[src/rtl/seg_pkg.sv]
// Shared definitions for the 7-segment pattern receiver: FSM states, glyph table,
// io_in/io_out bit positions and the frame timer width.
package seg_pkg;

    typedef enum logic [2:0] {
        ST_IDLE    = 3'd0,
        ST_SHIFT   = 3'd1,
        ST_DECODE  = 3'd2,
        ST_ABORT   = 3'd3,
        ST_WAITEND = 3'd4
    } state_e;

    localparam int TIMER_W = 8;

    // Common-cathode patterns, bit6=g ... bit0=a, indexed by hex digit.
    localparam logic [6:0] GLYPH [16] = '{
        7'h3F, 7'h06, 7'h5B, 7'h4F, 7'h66, 7'h6D, 7'h7D, 7'h07,
        7'h7F, 7'h6F, 7'h77, 7'h7C, 7'h39, 7'h5E, 7'h79, 7'h71
    };
    localparam logic [6:0] GLYPH_7_ALT = 7'h27;
    localparam logic [6:0] GLYPH_9_ALT = 7'h67;

    localparam int IO_CLK   = 0;
    localparam int IO_RST   = 1;
    localparam int IO_SDATA = 2;
    localparam int IO_SSTB  = 3;
    localparam int IO_SFRM  = 4;

    localparam int OUT_VALID = 4;
    localparam int OUT_ERR   = 5;
    localparam int OUT_DONE  = 6;
    localparam int OUT_BUSY  = 7;

endpackage

[src/rtl/seg_decode.sv]
// Combinational glyph lookup: 7-bit segment pattern to {legal, hex digit}.
module seg_decode
    import seg_pkg::*;
(
    input  logic [6:0] pattern_i,
    output logic       legal_o,
    output logic [3:0] digit_o
);

    always_comb begin
        legal_o = 1'b0;
        digit_o = 4'h0;
        for (int i = 0; i < 16; i++) begin
            if (pattern_i == GLYPH[i]) begin
                legal_o = 1'b1;
                digit_o = 4'(i);
            end
        end
        if (pattern_i == GLYPH_7_ALT) begin
            legal_o = 1'b1;
            digit_o = 4'h7;
        end
        if (pattern_i == GLYPH_9_ALT) begin
            legal_o = 1'b1;
            digit_o = 4'h9;
        end
    end

endmodule

[src/rtl/seg_pattern_rx.sv]
// Serial 7-segment pattern receiver: synchronizes the framed bit stream, shifts in
// segments g..a, decodes the glyph and reports value/valid/err/done/busy on io_out.
module seg_pattern_rx
    import seg_pkg::*;
#(
    parameter int TIMEOUT     = 255,
    parameter int SYNC_STAGES = 2
) (
    input  logic [7:0] io_in,
    output logic [7:0] io_out
);

    logic clk;
    logic rst;
    assign clk = io_in[IO_CLK];
    assign rst = io_in[IO_RST];

    logic unused_io;
    assign unused_io = ^io_in[7:5];

    logic [SYNC_STAGES-1:0] sdata_sync_q, sstb_sync_q, sfrm_sync_q;
    logic                   sstb_prev_q, sfrm_prev_q, stb_edge_q;
    logic                   sdata_s, sstb_s, sfrm_s, frm_rise;

    assign sdata_s  = sdata_sync_q[SYNC_STAGES-1];
    assign sstb_s   = sstb_sync_q[SYNC_STAGES-1];
    assign sfrm_s   = sfrm_sync_q[SYNC_STAGES-1];
    assign frm_rise = sfrm_s & ~sfrm_prev_q;

    // The strobe edge is registered once more so a rise is acted on SYNC_STAGES+1 edges later.
    always_ff @(posedge clk) begin
        if (rst) begin
            sdata_sync_q <= '0;
            sstb_sync_q  <= '0;
            sfrm_sync_q  <= '0;
            sstb_prev_q  <= 1'b0;
            sfrm_prev_q  <= 1'b0;
            stb_edge_q   <= 1'b0;
        end else begin
            sdata_sync_q <= {sdata_sync_q[SYNC_STAGES-2:0], io_in[IO_SDATA]};
            sstb_sync_q  <= {sstb_sync_q[SYNC_STAGES-2:0], io_in[IO_SSTB]};
            sfrm_sync_q  <= {sfrm_sync_q[SYNC_STAGES-2:0], io_in[IO_SFRM]};
            sstb_prev_q  <= sstb_s;
            sfrm_prev_q  <= sfrm_s;
            stb_edge_q   <= sstb_s & ~sstb_prev_q;
        end
    end

    state_e             state_q, state_d;
    logic [6:0]         shift_q, shift_d;
    logic [2:0]         cnt_q, cnt_d;
    logic [TIMER_W-1:0] timer_q, timer_d;
    logic [3:0]         value_q, value_d;
    logic               valid_q, valid_d;
    logic               err_q, err_d;
    logic               done_q, done_d;

    logic               dec_legal;
    logic [3:0]         dec_digit;

    seg_decode u_decode (
        .pattern_i (shift_q),
        .legal_o   (dec_legal),
        .digit_o   (dec_digit)
    );

    always_ff @(posedge clk) begin
        if (rst) begin
            state_q <= ST_IDLE;
            shift_q <= '0;
            cnt_q   <= '0;
            timer_q <= '0;
            value_q <= '0;
            valid_q <= 1'b0;
            err_q   <= 1'b0;
            done_q  <= 1'b0;
        end else begin
            state_q <= state_d;
            shift_q <= shift_d;
            cnt_q   <= cnt_d;
            timer_q <= timer_d;
            value_q <= value_d;
            valid_q <= valid_d;
            err_q   <= err_d;
            done_q  <= done_d;
        end
    end

    always_comb begin
        state_d = state_q;
        shift_d = shift_q;
        cnt_d   = cnt_q;
        timer_d = timer_q;
        value_d = value_q;
        valid_d = valid_q;
        err_d   = err_q;
        done_d  = 1'b0;
        case (state_q)
            ST_IDLE: begin
                if (frm_rise) begin
                    state_d = ST_SHIFT;
                    shift_d = '0;
                    cnt_d   = '0;
                    timer_d = '0;
                    valid_d = 1'b0;
                    err_d   = 1'b0;
                end
            end
            ST_SHIFT: begin
                // A strobe takes priority over both frame drop and timeout.
                if (stb_edge_q) begin
                    shift_d = {shift_q[5:0], sdata_s};
                    cnt_d   = cnt_q + 3'd1;
                    timer_d = '0;
                    if (cnt_q == 3'd6) begin
                        state_d = ST_DECODE;
                    end
                end else if (!sfrm_s) begin
                    state_d = ST_ABORT;
                end else if (timer_q == TIMER_W'(TIMEOUT)) begin
                    state_d = ST_ABORT;
                end else begin
                    timer_d = timer_q + 1'b1;
                end
            end
            ST_DECODE: begin
                if (dec_legal) begin
                    value_d = dec_digit;
                    valid_d = 1'b1;
                    err_d   = 1'b0;
                end else begin
                    valid_d = 1'b0;
                    err_d   = 1'b1;
                end
                done_d  = 1'b1;
                state_d = ST_WAITEND;
            end
            ST_ABORT: begin
                valid_d = 1'b0;
                err_d   = 1'b1;
                done_d  = 1'b1;
                state_d = ST_WAITEND;
            end
            ST_WAITEND: begin
                if (!sfrm_s) begin
                    state_d = ST_IDLE;
                end
            end
            default: state_d = ST_IDLE;
        endcase
    end

    always_comb begin
        io_out            = '0;
        io_out[3:0]       = value_q;
        io_out[OUT_VALID] = valid_q;
        io_out[OUT_ERR]   = err_q;
        io_out[OUT_DONE]  = done_q;
        io_out[OUT_BUSY]  = (state_q != ST_IDLE);
    end

endmodule

[config.mk]
export PLATFORM = asap7
export DESIGN_NAME = seg_pattern_rx
export DESIGN_NICKNAME = d
export VERILOG_FILES = /design/src/rtl/seg_pkg.sv /design/src/rtl/seg_decode.sv /design/src/rtl/seg_pattern_rx.sv
export SDC_FILE = /design/constraint.sdc
export NUM_CORES = 1
export LEC_CHECK = 0
export BUFFER_PORTS_ARGS = -buffer_cell BUFx2_ASAP7_75t_R
export CORE_MARGIN = 2
export CORE_UTILIZATION = 54
export CORNER = BC
export DETAILED_ROUTE_END_ITERATION = 10
export GPL_TIMING_DRIVEN = 0
export PLACE_DENSITY = 0.77
export SYNTH_ARGS = -nofsm -noshare
export SYNTH_HDL_FRONTEND = slang
export SYNTH_SLANG_ARGS = --single-unit
export TNS_END_PERCENT = 5
[constraint.sdc]
# times in ps, capacitances in fF
create_clock -name io_in -period 200 [get_ports io_in]
set_clock_uncertainty 10 [all_clocks]
set_input_delay 10 -clock io_in [delete_from_list [all_inputs] [get_ports io_in]]
set_output_delay 10 -clock io_in [all_outputs]
set_load 2 [all_outputs]
==> flow_summary_export.csv, run 1 <==
group,metric,value,unit
detailed_routing,wl_m2,206,µm
timing,fin_crit_sh,1.09,
place,gp_congestion,0.547,
timing,tns,-146,ps
synthesis,syn_avg_cell_area,0.121,µm²
min_path,min_path_type,"clk2reg",
floorplan,fp.dieH,11.5,µm
cells_and_area,seqCellArea,10.8,µm²
pwr,vdd_drop_max,0.0122,V
detailed_routing,via_per_inst,6.63,
detailed_routing,drtIter0Drc,137,
detailed_routing,vias,2467,
global_route,grt_max_degree,14,
cells_and_area,fillers,255,
clocking,clock_latency,40,ps
synthesis,yosysSeqAreaShare,0.353,
cells_and_area,drive_above_1_share,0.447,
setup_path,rr_worst_depth,8,
setup_path,cp.required,219,ps
status,violations,"hold timing, setup timing",
timing,maxSlewHeadroom,0.854,
min_path,worstHoldPathCells,1,
detailed_routing,wl_m3,277,µm
timing,timing.final.max_slew_violations,0,
cells_and_area,syn_to_final_growth,27.8,%
floorplan,fp.coreArea,54.3,µm²
detailed_routing,postRouteAntennaNets,0,
timing,fin_crit,218,ps
timing,rsz0062_at_grt,"yes",
setup_path,critPathCaptureType,"flip-flop",
cells_and_area,nets,319,
timing,worst_pin_slew,46.6,ps
synthesis,yosysTopAreaCell,"DFFHQNx1",
synthesis,yosysWarningCount,1,
synthesis,ys_top_cells_by_area,"DFFHQNx1 35%, NOR2x1 5.7%, OR3x1 5.7%, INVx1 5.3%, AND3x1 4.6%",
synthesis,syn-num-nets,260,
setup_path,r2r_end,"value_q[1]",
synthesis,synth_top_area_share,0.353,
min_path,min_to,"sstb_sync_q[0]",
setup_path,critPathLaunchType,"flip-flop",
global_route,grt_pass1_vias,2884,
setup_path,cpPeakStageDelay,51,ps
floorplan,ios,16,
clocking,hold_buffers,0,
synthesis,yosys_most_used_dff,"DFFHQNx1",
detailed_routing,wl,605,µm
synthesis,ys_ff_latch,37,
min_path,min_from,"io_in[3]",
detailed_routing,drcViolationCount,0,
global_route,grtUsageTotal,0.0629,
place,numPortBuffers,8,
setup_path,worst-setup-path-type,"reg2reg",
synthesis,synthCells,252,
detailed_routing,post_drt_wl_per_cell,1.63,µm
global_route,grt_pass1_wl,1020,µm
setup_path,critPathTopFamily,"simple AND/OR/NAND/NOR gates",
setup_path,crit_buf_inv,3,
clocking,cts_tree,"done",
synthesis,synthArstFlopShare,0,
floorplan,die_x,11.5,µm
detailed_routing,wl_m4,82,µm
timing,fmax,4.60,GHz
timing,final-hold-violation-count,6,
clocking,path_clk_slew,29,ps
place,place_ws,-23.8,ps
floorplan,placementRows,27,
timing,fin_ws,-17.5,ps
global_route,grt_remaining_overflow,0,
pwr,power_density,34600,nW/µm²
synthesis,ys_types,38,
cells_and_area,fin_util,0.719,
place,detailedPlacementHpwl,372,µm
timing,whs,-39.6,ps
floorplan,die-area,133,µm²
status,outcome,"finished with violations",
setup_path,crit_cells,8,
setup_path,cp_max_fo,4,
synthesis,syn-cell-area,30.6,µm²
timing,setup_viol,16,
floorplan,start_util,0.563,
setup_path,r2r_slack,-18,ps
detailed_routing,dr.pass1.iters,3,
cells_and_area,diodes,0,
setup_path,cp.arrival,236,ps
flow_run,cap_violations,0,
cells_and_area,multiInputGateArea,16.6,µm²
setup_path,rr_startpoint,"shift_q[5]",
pwr,p_leak,0.0284,µW
setup_path,crit_chain,"BUFx3 -> INVx1 -> AND5x1 -> OA21x2 -> OR5x2 -> BUFx3 -> OA21x2 -> AOI211x1",
setup_path,worst_path_max_delay_cell,"DFFHQNx1",
state kept, by name (all words and copies together), names as in the netlist:
name / cells
shift_q: 7
sstb_prev_q: 1
sstb_sync_q: 2
valid_q: 1
value_q: 4
cnt_q: 3
timer_q: 8
sdata_sync_q: 2
stb_edge_q: 1
sfrm_sync_q: 2
sfrm_prev_q: 1
state_q: 3
err_q: 1
done_q: 1
where the power goes:
group / switching (µW) / internal, µW
logic: 0 / 0
clock network: 497 / 507
registers: 0 / 348
total: 497 / 854
cell families (layout without fill, tap and decap cells):
group / count (synthesis) / in the layout / synth area share
buf+inv: 56 / 122 / 0.115
xor+xnor: 4 / 4 / 0.0210
simple gates: 105 / 105 / 0.321
flops: 37 / 37 / 0.353
compound gates: 50 / 50 / 0.190
layout make-up:
class,count,area share
Sequential cell,37,0.277
Tap cell,54,0.0403
Clock inverter,15,0.0343
Inverter,34,0.0396
Multi-Input combinational cell,159,0.425
Clock buffer,30,0.0717
Timing Repair Buffer,25,0.0552
Buffer,18,0.0571
cell usage in the layout (no fill, tap or decap), types with 2 or more instances in the layout:
cell type,Yosys,final
DFFHQNx1,37,36
BUFx2,9,35
INVx1,37,34
OR3x1,20,20
BUFx3,2,19
NOR2x1,20,19
OA21x2,13,13
AND3x1,16,12
AO21x1,12,12
BUFx6f,6,11
AND2x2,11,9
NAND2x1,9,9
INVx4,0,8
OR4x1,7,7
OR2x2,6,6
OA211x2,5,5
AO32x1,5,5
AND3x2,1,4
INVx2,1,4
BUFx4f,1,4
OR5x1,4,4
AND4x1,3,3
AND5x1,3,3
OAI21x1,3,3
AOI211x1,3,3
AOI21x1,3,3
NOR2x2,1,2
XOR2x2,2,2
AND2x4,0,2
XNOR2x2,2,2
BUFx12,0,2
INVx3,0,2
metal layers:
metal | vias up | global-route usage | share of wire
M7 | - | 0.00216 | 0.0033
M6 | 5 | 0.00322 | 0.0066
M5 | 7 | 0.0659 | 0.051
M4 | 69 | 0.0712 | 0.14
M3 | 205 | 0.0903 | 0.46
M2 | 1197 | 0.0922 | 0.34
M1 | 984 | - | -
synthesized netlist by cell type (5+ instances only):
master / n
OR2x2: 6
BUFx6f: 6
AND2x2: 11
OR3x1: 20
BUFx2: 9
AND3x1: 16
AO32x1: 5
DFFHQNx1: 37
OA211x2: 5
OA21x2: 13
AO21x1: 12
INVx1: 37
NOR2x1: 20
NAND2x1: 9
OR4x1: 7
metrics by stage:
step | hold WS (ps) | cell area, µm² | std cells | total power [µW]
final | -39.6 | 39.1 | 372 | 1350
after global routing | -41.6 | 39.1 | 372 | 1410
after CTS | -39.8 | 38.3 | 368 | 1330
after detailed placement | -0.561 | 32.9 | 314 | 749
after global placement | -0.561 | 32.9 | 314 | 749
after floorplan | -0.561 | 30.7 | 252 | 749
how the worst max path moves through the flow:
| stage | startpoint | end | slack (ps) |
|---|---|---|---|
| final | shift_q[5] | value_q[1] | -18 |
| after global routing | shift_q[5] | value_q[1] | -25 |
| after CTS | state_q[2] | timer_q[2] | -17 |
| after detailed placement | shift_q[4] | value_q[3] | -24 |
| after global placement | shift_q[4] | value_q[3] | -23 |
| after floorplan | shift_q[1] | value_q[3] | -12 |
what timing repair did:
action / in CTS / in global routing
endpoints found under the setup margin: 32 / 41
pin swaps: 13 / 12
setup buffers: 13 / 4
resized for setup: 16 / 13
hold endpoints to repair: 0 / 0
(Power assumes the default switching activity.)
==> inputs of run 2 (changes only) <==
SYNTH_HIERARCHICAL = 1   (was not set)
SYNTH_MINIMUM_KEEP_SIZE = 0   (was not set)
==> run 2 against run 1 <==
  * Die area fell by 2.7%
  * Power fell by 0.30%
  * Global-route usage fell by 0.29 points
  * Sequential power barely moved
  * Non-clock buffer count fell by 9
  * Synthesized area fell by 4.2%
  * Fmax fell by 12%
  * Routed wire length fell by 9.8%
  * The run still ends with hold timing, setup timing unresolved
  * Setup slack got worse by 30 ps
  * Sequential share of layout area rose by 1.6 points
  * Critical path type unchanged
==> flow_summary_export.csv, run 2 <==
group,metric,value,unit
status,outcome,"finished with violations",
status,violations,"hold timing, setup timing",
cells_and_area,drive_above_1_share,0.414,
setup_path,rr_worst_depth,10,
cells_and_area,final_cell_mix,"43 x INVx1, 40 x BUFx2, 36 x DFFHQNx1, 17 x BUFx3, 17 x AND3x1",
timing,fin_crit,247,ps
detailed_routing,post_drt_wl_per_cell,1.53,µm
cells_and_area,seqCellArea,10.8,µm²
cells_and_area,postLayoutCellArea,37.0,µm²
timing,maxSlewHeadroom,0.865,
synthesis,syn-num-nets,243,
floorplan,placementRows,26,
detailed_routing,postRouteAntennaNets,0,
floorplan,die-area,129,µm²
setup_path,cp.arrival,277,ps
floorplan,fp.coreArea,51.2,µm²
setup_path,critPathLaunchType,"flip-flop",
detailed_routing,vias,2405,
timing,fin_crit_sh,1.24,
synthesis,synth_xor_area_frac,0.0110,
clocking,path_clk_slew,27,ps
place,dp.cells,295,
synthesis,yosysSeqAreaShare,0.368,
cells_and_area,stdcell_count,356,
min_path,min_from,"io_in[3]",
clocking,clock_latency,39,ps
timing,fin_ws,-47.3,ps
global_route,grt_remaining_overflow,0,
detailed_routing,wl,546,µm
setup_path,cp.required,230,ps
min_path,min_to,"sstb_sync_q[0]",
cells_and_area,regMostFlops,"timer_q",
synthesis,ys_ff_latch,37,
synthesis,synth-compound-area-share,0.209,
setup_path,r2r_slack,-47,ps
flow_run,cap_violations,0,
detailed_routing,drtIter0Drc,63,
pwr,power_density,36400,nW/µm²
timing,setup_viol,10,
cells_and_area,multiInputGateArea,15.6,µm²
global_route,grtUsageTotal,0.0600,
detailed_routing,via_per_inst,6.76,
place,numPortBuffers,8,
setup_path,critPathTopFamily,"simple AND/OR/NAND/NOR gates",
cells_and_area,nets,304,
min_path,worstHoldPathCells,1,
cells_and_area,largest_register_ffs,8,
cells_and_area,layout_commonest_cell,"INVx1",
cells_and_area,syn_to_final_growth,26.2,%
synthesis,yosysTopAreaCell,"DFFHQNx1",
setup_path,crit_buf_inv,2,
setup_path,worst-setup-path-type,"reg2reg",
min_path,min_path_type,"clk2reg",
place,placed_area,31.6,µm²
place,detailedPlacementHpwl,338,µm
cells_and_area,fillers,264,
setup_path,rr_startpoint,"shift_q[5]",
setup_path,cpPeakStageDelay,43,ps
cells_and_area,diodes,0,
synthesis,ys_top_cells_by_count,"37 x DFFHQNx1, 37 x INVx1, 19 x AND3x1, 14 x NOR2x1, 14 x OR3x1",
floorplan,die_x,11.4,µm
setup_path,cp_max_fo,8,
synthesis,yosys_most_used_dff,"DFFHQNx1",
cells_and_area,biggestRegsByFlops,"timer_q (8), shift_q (7), value_q (4)",
synthesis,synthSimpleGateAreaFrac,0.296,
timing,whs,-38.9,ps
setup_path,r2r_end,"value_q[2]",
detailed_routing,dr.pass1.iters,6,
synthesis,syn_avg_cell_area,0.125,µm²
timing,fmax,4.04,GHz
global_route,grt_pass1_vias,2690,
floorplan,ios,16,
global_route,grt_max_degree,13,
detailed_routing,drcViolationCount,0,
timing,timing.final.max_slew_violations,0,
synthesis,yosysWarningCount,33,
global_route,grt_pass1_wl,906,µm
timing,final-hold-violation-count,5,
synthesis,synth_top_area_share,0.368,
synthesis,synthAdderAreaFrac,0,
synthesis,ys_top_cells_by_area,"DFFHQNx1 37%, AND3x1 5.7%, INVx1 5.5%, NOR2x1 4.2%, OR3x1 4.2%",
clocking,cts_tree,"done",
synthesis,synth_comb_area_leader,"simple AND/OR/NAND/NOR gates",
synthesis,syn-cell-area,29.3,µm²
pwr,vdd_drop_max,0.0101,V
synthesis,synthArstFlopShare,0,
cells_and_area,fin_util,0.723,
timing,rsz0062_at_grt,"yes",
setup_path,crit_chain,"INVx1 -> BUFx6f -> AND3x1 -> AND4x1 -> OR3x1 -> OR2x2 -> OR4x1 -> NAND3x2 -> NAND2x1 -> OA211x2",
synthesis,ys_types,36,
floorplan,start_util,0.572,
place,gp_congestion,0.529,
setup_path,worst_path_max_delay_cell,"DFFHQNx1",
synthesis,synthCells,235,
setup_path,critPathCaptureType,"flip-flop",
pwr,p_leak,0.0244,µW
timing,worst_pin_slew,43.2,ps
floorplan,fp.dieH,11.4,µm
## run 2: cell types whose count changed in the layout (fill, tap and decap cells not counted), sizes merged, moves of 4 or more
cell,delta
OA21,-4
OR3,-6
OA211,+5
NOR2,-7
INV,+4
AND4,+7
OAI22,+7
## run 2: how the worst max path moves through the flow
stage | start | to | slack (ps) | cells past startpoint
2_1_floorplan | shift_q[3] | value_q[0] | -47 | 10
3_3_place_gp | shift_q[3] | value_q[2] | -59 | 10
3_5_place_dp | shift_q[3] | value_q[0] | -58 | 10
4_1_cts | shift_q[1] | value_q[1] | -43 | 10
5_1_grt | shift_q[5] | value_q[2] | -57 | 10
6_report | shift_q[5] | value_q[2] | -47 | 10
## run 2: power breakdown
part / leakage [µW] / total [µW] / internal [µW] / switching [µW]
Combinational: 0.0135 / 0.0135 / 0 / 0
Clock: 0.00601 / 1000 / 515 / 485
Sequential: 0.00492 / 348 / 348 / 0
Total: 0.0244 / 1350 / 863 / 485
## run 2: cell type report
class / instances / share of cell area
timing repair buffer: 19 / 0.0418
buffer: 15 / 0.0477
sequential: 37 / 0.292
inverter: 36 / 0.0446
tap: 52 / 0.0410
clock buffer: 36 / 0.0895
multi-input combinational: 145 / 0.421
clock inverter: 16 / 0.0225
## run 2: layer usage
layer / vias up / GRT usage / routed length, µm
M1: 940 / - / -
M2: 1209 / 0.0896 / 196
M3: 169 / 0.0700 / 225
M4: 83 / 0.0656 / 72
M5: 4 / 0.0860 / 49
M6: 0 / 0.00347 / 3
M7: - / 0 / 0
## run 2: what timing repair did
item,4_1_cts,5_1_grt
pin swaps,10,10
hold buffers,0,0
setup buffers,9,2
endpoints found under the setup margin,10,22
gates resized for setup,11,9
cloned,1,0
## run 2: logic make-up (layout without fill, tap and decap cells)
| kind of cell | count (synthesis) | count (layout) |
|---|---|---|
| AO/OA/AOI/OAI | 51 | 51 |
| XOR/XNOR | 2 | 2 |
| buffers and inverters | 54 | 122 |
| flip-flops | 37 | 37 |
| AND/OR/NAND/NOR | 91 | 92 |
## run 2: worst register-to-register path: cells and delay by family, from the launching register on
| kind | cells | stage delay [ps] |
|---|---|---|
| AO/OA/AOI/OAI | 1 | 26 |
| buffers and inverters | 2 | 26 |
| flip-flops | 1 | 43 |
| AND/OR/NAND/NOR | 7 | 144 |
## run 2: per-stage QoR
stage	total power, µW	TNS (ps)	setup slack, ps
floorplan	740	-258	-47.0
global placement	740	-328	-58.7
detailed placement	740	-326	-58.4
CTS	1330	-259	-43.5
global route	1410	-332	-56.5
finish	1350	-278	-47.3
==> inputs of run 3 (changes only) <==
ABC_AREA = 1   (was not set)
CORE_UTILIZATION = 55   (was 54)
PLACE_DENSITY = 0.78   (was 0.77)
==> run 3 against run 2 <==
  * The flow still finishes with violations (hold timing, setup timing)
  * Routed wire length grew 13%
  * Clock-buffer cell count grew 6
  * Worst hold slack lost 1.6 ps
  * Critical path type unchanged
  * Final cell count grew 17%
  * Die area grew 7.8%
  * Utilization grew 1.4 points
  * Synthesized cell count grew 18%
  * Largest cell class unchanged
  * Clock power grew 17%
  * Sequential share of layout area shrank 4.0 points
  * Setup slack gained 16 ps
  * Sequential power is essentially flat
==> flow_summary_export.csv, run 3 <==
group,metric,value,unit
status,outcome,"finished with violations",
status,violations,"hold timing, setup timing",
global_route,grtUsageTotal,0.0636,
floorplan,die-area,139,µm²
timing,final-hold-violation-count,4,
setup_path,cpPeakStageDelay,45,ps
clocking,path_clk_slew,32,ps
synthesis,yosysWarningCount,33,
detailed_routing,drtIter0Drc,49,
synthesis,ys_top_cells_by_count,"40 x INVx1, 40 x NAND2x1, 37 x DFFHQNx1, 30 x NOR2x1, 17 x AOI21x1",
global_route,grt_pass1_vias,2951,
timing,timing.final.max_slew_violations,0,
setup_path,cp.required,223,ps
setup_path,worst-setup-path-type,"reg2reg",
setup_path,critPathTopFamily,"simple AND/OR/NAND/NOR gates",
global_route,grt_max_degree,14,
setup_path,crit_chain,"INVx2 -> NAND2x2 -> INVx2 -> NAND2x1 -> NOR2x1 -> NOR2x2 -> NAND2x2 -> NOR2x2 -> NAND3x1 -> AND2x4 -> NAND2x2 -> NAND2x1 -> OA211x2",
synthesis,syn_avg_cell_area,0.121,µm²
floorplan,ios,16,
timing,fin_ws,-31.7,ps
timing,rsz0062_at_grt,"yes",
timing,fin_crit_sh,1.16,
cells_and_area,drive_above_1_share,0.428,
detailed_routing,wl_m3,276,µm
floorplan,placementRows,28,
min_path,min_from,"io_in[3]",
detailed_routing,vias,2543,
timing,setup_viol,21,
synthesis,synth_top_area_share,0.322,
detailed_routing,postRouteAntennaNets,0,
global_route,grt_remaining_overflow,0,
setup_path,cp.arrival,255,ps
synthesis,yosysTopAreaCell,"DFFHQNx1",
pwr,power_density,35200,nW/µm²
timing,whs,-40.5,ps
cells_and_area,final_cell_mix,"48 x BUFx2, 38 x NAND2x1, 37 x INVx1, 35 x DFFHQNx1, 29 x NOR2x1",
flow_run,cap_violations,0,
cells_and_area,largest_register_ffs,8,
timing,fmax,4.32,GHz
detailed_routing,drcViolationCount,0,
place,placed_area,35.9,µm²
cells_and_area,layout_commonest_cell,"BUFx2",
setup_path,worst_path_max_delay_cell,"DFFHQNx1",
clocking,cts_tree,"done",
timing,fin_crit,232,ps
detailed_routing,via_per_inst,6.11,
floorplan,fp.coreArea,58.4,µm²
synthesis,synthArstFlopShare,0,
detailed_routing,wl_m2,200,µm
synthesis,yosys_most_used_dff,"DFFHQNx1",
synthesis,syn-num-nets,285,
cells_and_area,syn_to_final_growth,28.4,%
setup_path,crit_buf_inv,2,
synthesis,ys_ff_latch,37,
floorplan,die_x,11.8,µm
setup_path,cp_max_fo,5,
synthesis,ys_types,29,
detailed_routing,wl,616,µm
setup_path,rr_startpoint,"shift_q[5]",
timing,worst_pin_slew,64.6,ps
pwr,p_leak,0.0264,µW
global_route,grt_pass1_wl,1020,µm
setup_path,r2r_slack,-32,ps
place,gp_congestion,0.585,
pwr,vdd_drop_max,0.00931,V
cells_and_area,diodes,0,
place,place_ws,-36.1,ps
floorplan,fp.dieH,11.8,µm
synthesis,yosysSeqAreaShare,0.322,
setup_path,r2r_end,"value_q[0]",
floorplan,start_util,0.573,
place,numPortBuffers,8,
timing,maxSlewHeadroom,0.798,
setup_path,critPathCaptureType,"flip-flop",
setup_path,crit_top_cell,"NAND2x2",
detailed_routing,post_drt_wl_per_cell,1.48,µm
min_path,min_path_type,"clk2reg",
setup_path,rr_worst_depth,13,
cells_and_area,regMostFlops,"timer_q",
cells_and_area,biggestRegsByFlops,"timer_q (8), shift_q (7), value_q (4)",
synthesis,synthCells,277,
timing,tns,-219,ps
cells_and_area,postLayoutCellArea,43.0,µm²
clocking,clock_latency,42,ps
cells_and_area,nets,359,
setup_path,critPathLaunchType,"flip-flop",
synthesis,ys_top_cells_by_area,"DFFHQNx1 32%, NAND2x1 10%, NOR2x1 7.8%, AOI21x1 5.9%, INVx1 5.2%",
detailed_routing,wl_m4,81,µm
min_path,min_to,"sstb_sync_q[0]",
place,detailedPlacementHpwl,389,µm
detailed_routing,dr.pass1.iters,2,
synthesis,syn-cell-area,33.5,µm²
min_path,worstHoldPathCells,1,
run 3: worst max-delay path by stage:
stage,cells past startpoint,slack (ps),startpoint,end
after global routing,13,-39,shift_q[1],value_q[0]
after global placement,10,-35,shift_q[5],value_q[3]
final,13,-32,shift_q[5],value_q[0]
after floorplan,11,-23,shift_q[4],value_q[0]
after CTS,13,-27,shift_q[5],value_q[2]
after detailed placement,11,-36,shift_q[2],value_q[3]
run 3: area by class of cell:
type | instances | area (µm²)
plain buffers | 9 | 0.875
repair buffers | 24 | 1.98
clock inverters | 18 | 1.08
clock buffers | 42 | 4.11
fillers | 263 | 15.4
flip-flops and latches | 37 | 10.8
multi-input cells | 185 | 20.2
well taps | 56 | 1.63
inverters | 45 | 2.29
run 3: kinds of logic (layout without fill, tap and decap cells):
| logic type | Yosys count | after routing | share of synthesized area |
|---|---|---|---|
| DFF | 37 | 37 | 0.322 |
| xor gates and xnor gates | 4 | 4 | 0.0192 |
| and+or+nand+nor | 131 | 132 | 0.403 |
| AOI/OAI and AO/OA | 49 | 49 | 0.162 |
| buffers and inverters | 56 | 138 | 0.0928 |
run 3: where the power goes:
group | total (µW) | switching (µW) | internal, µW
clock network | 1170 | 550 | 617
registers | 348 | 0 | 348
logic | 0.0146 | 0 | 0
run 3: per-stage QoR:
step                      hold WS, ps  cells  power, µW  utilization
after global routing            -42.5    416       1580        0.736
after floorplan                 -13.6    277        736            -
after global placement          -13.6    341        736        0.615
after CTS                       -40.0    413       1490        0.730
final                           -40.5    416       1510        0.736
after detailed placement        -13.6    341        736        0.615
run 3: repair_timing:
action                                  4_1_cts  5_1_grt
endpoints found under the setup margin       26       27
hold buffers                                  0        0
cloned                                        1        0
gates resized for setup                      21        4
setup buffers                                13        3
pin swaps                                    19        6
run 3: worst register-to-register path: stages, from the launching register on:
cell      delay, ps
DFFHQNx1         45
INVx2            20
NAND2x2          12
INVx2             9
NAND2x1           8
NOR2x1           13
NOR2x2           13
NAND2x2          10
NOR2x2           10
NAND3x1          12
AND2x4           19
NAND2x2          11
NAND2x1          11
OA211x2          20
run 3: layer usage:
metal,vias up,track usage,part of all wire
M1,1017,-,-
M2,1225,0.0850,0.32
M3,199,0.0839,0.45
M4,98,0.0803,0.13
M5,4,0.0795,0.089
M6,0,0.00180,0.0016
M7,-,0.000421,0
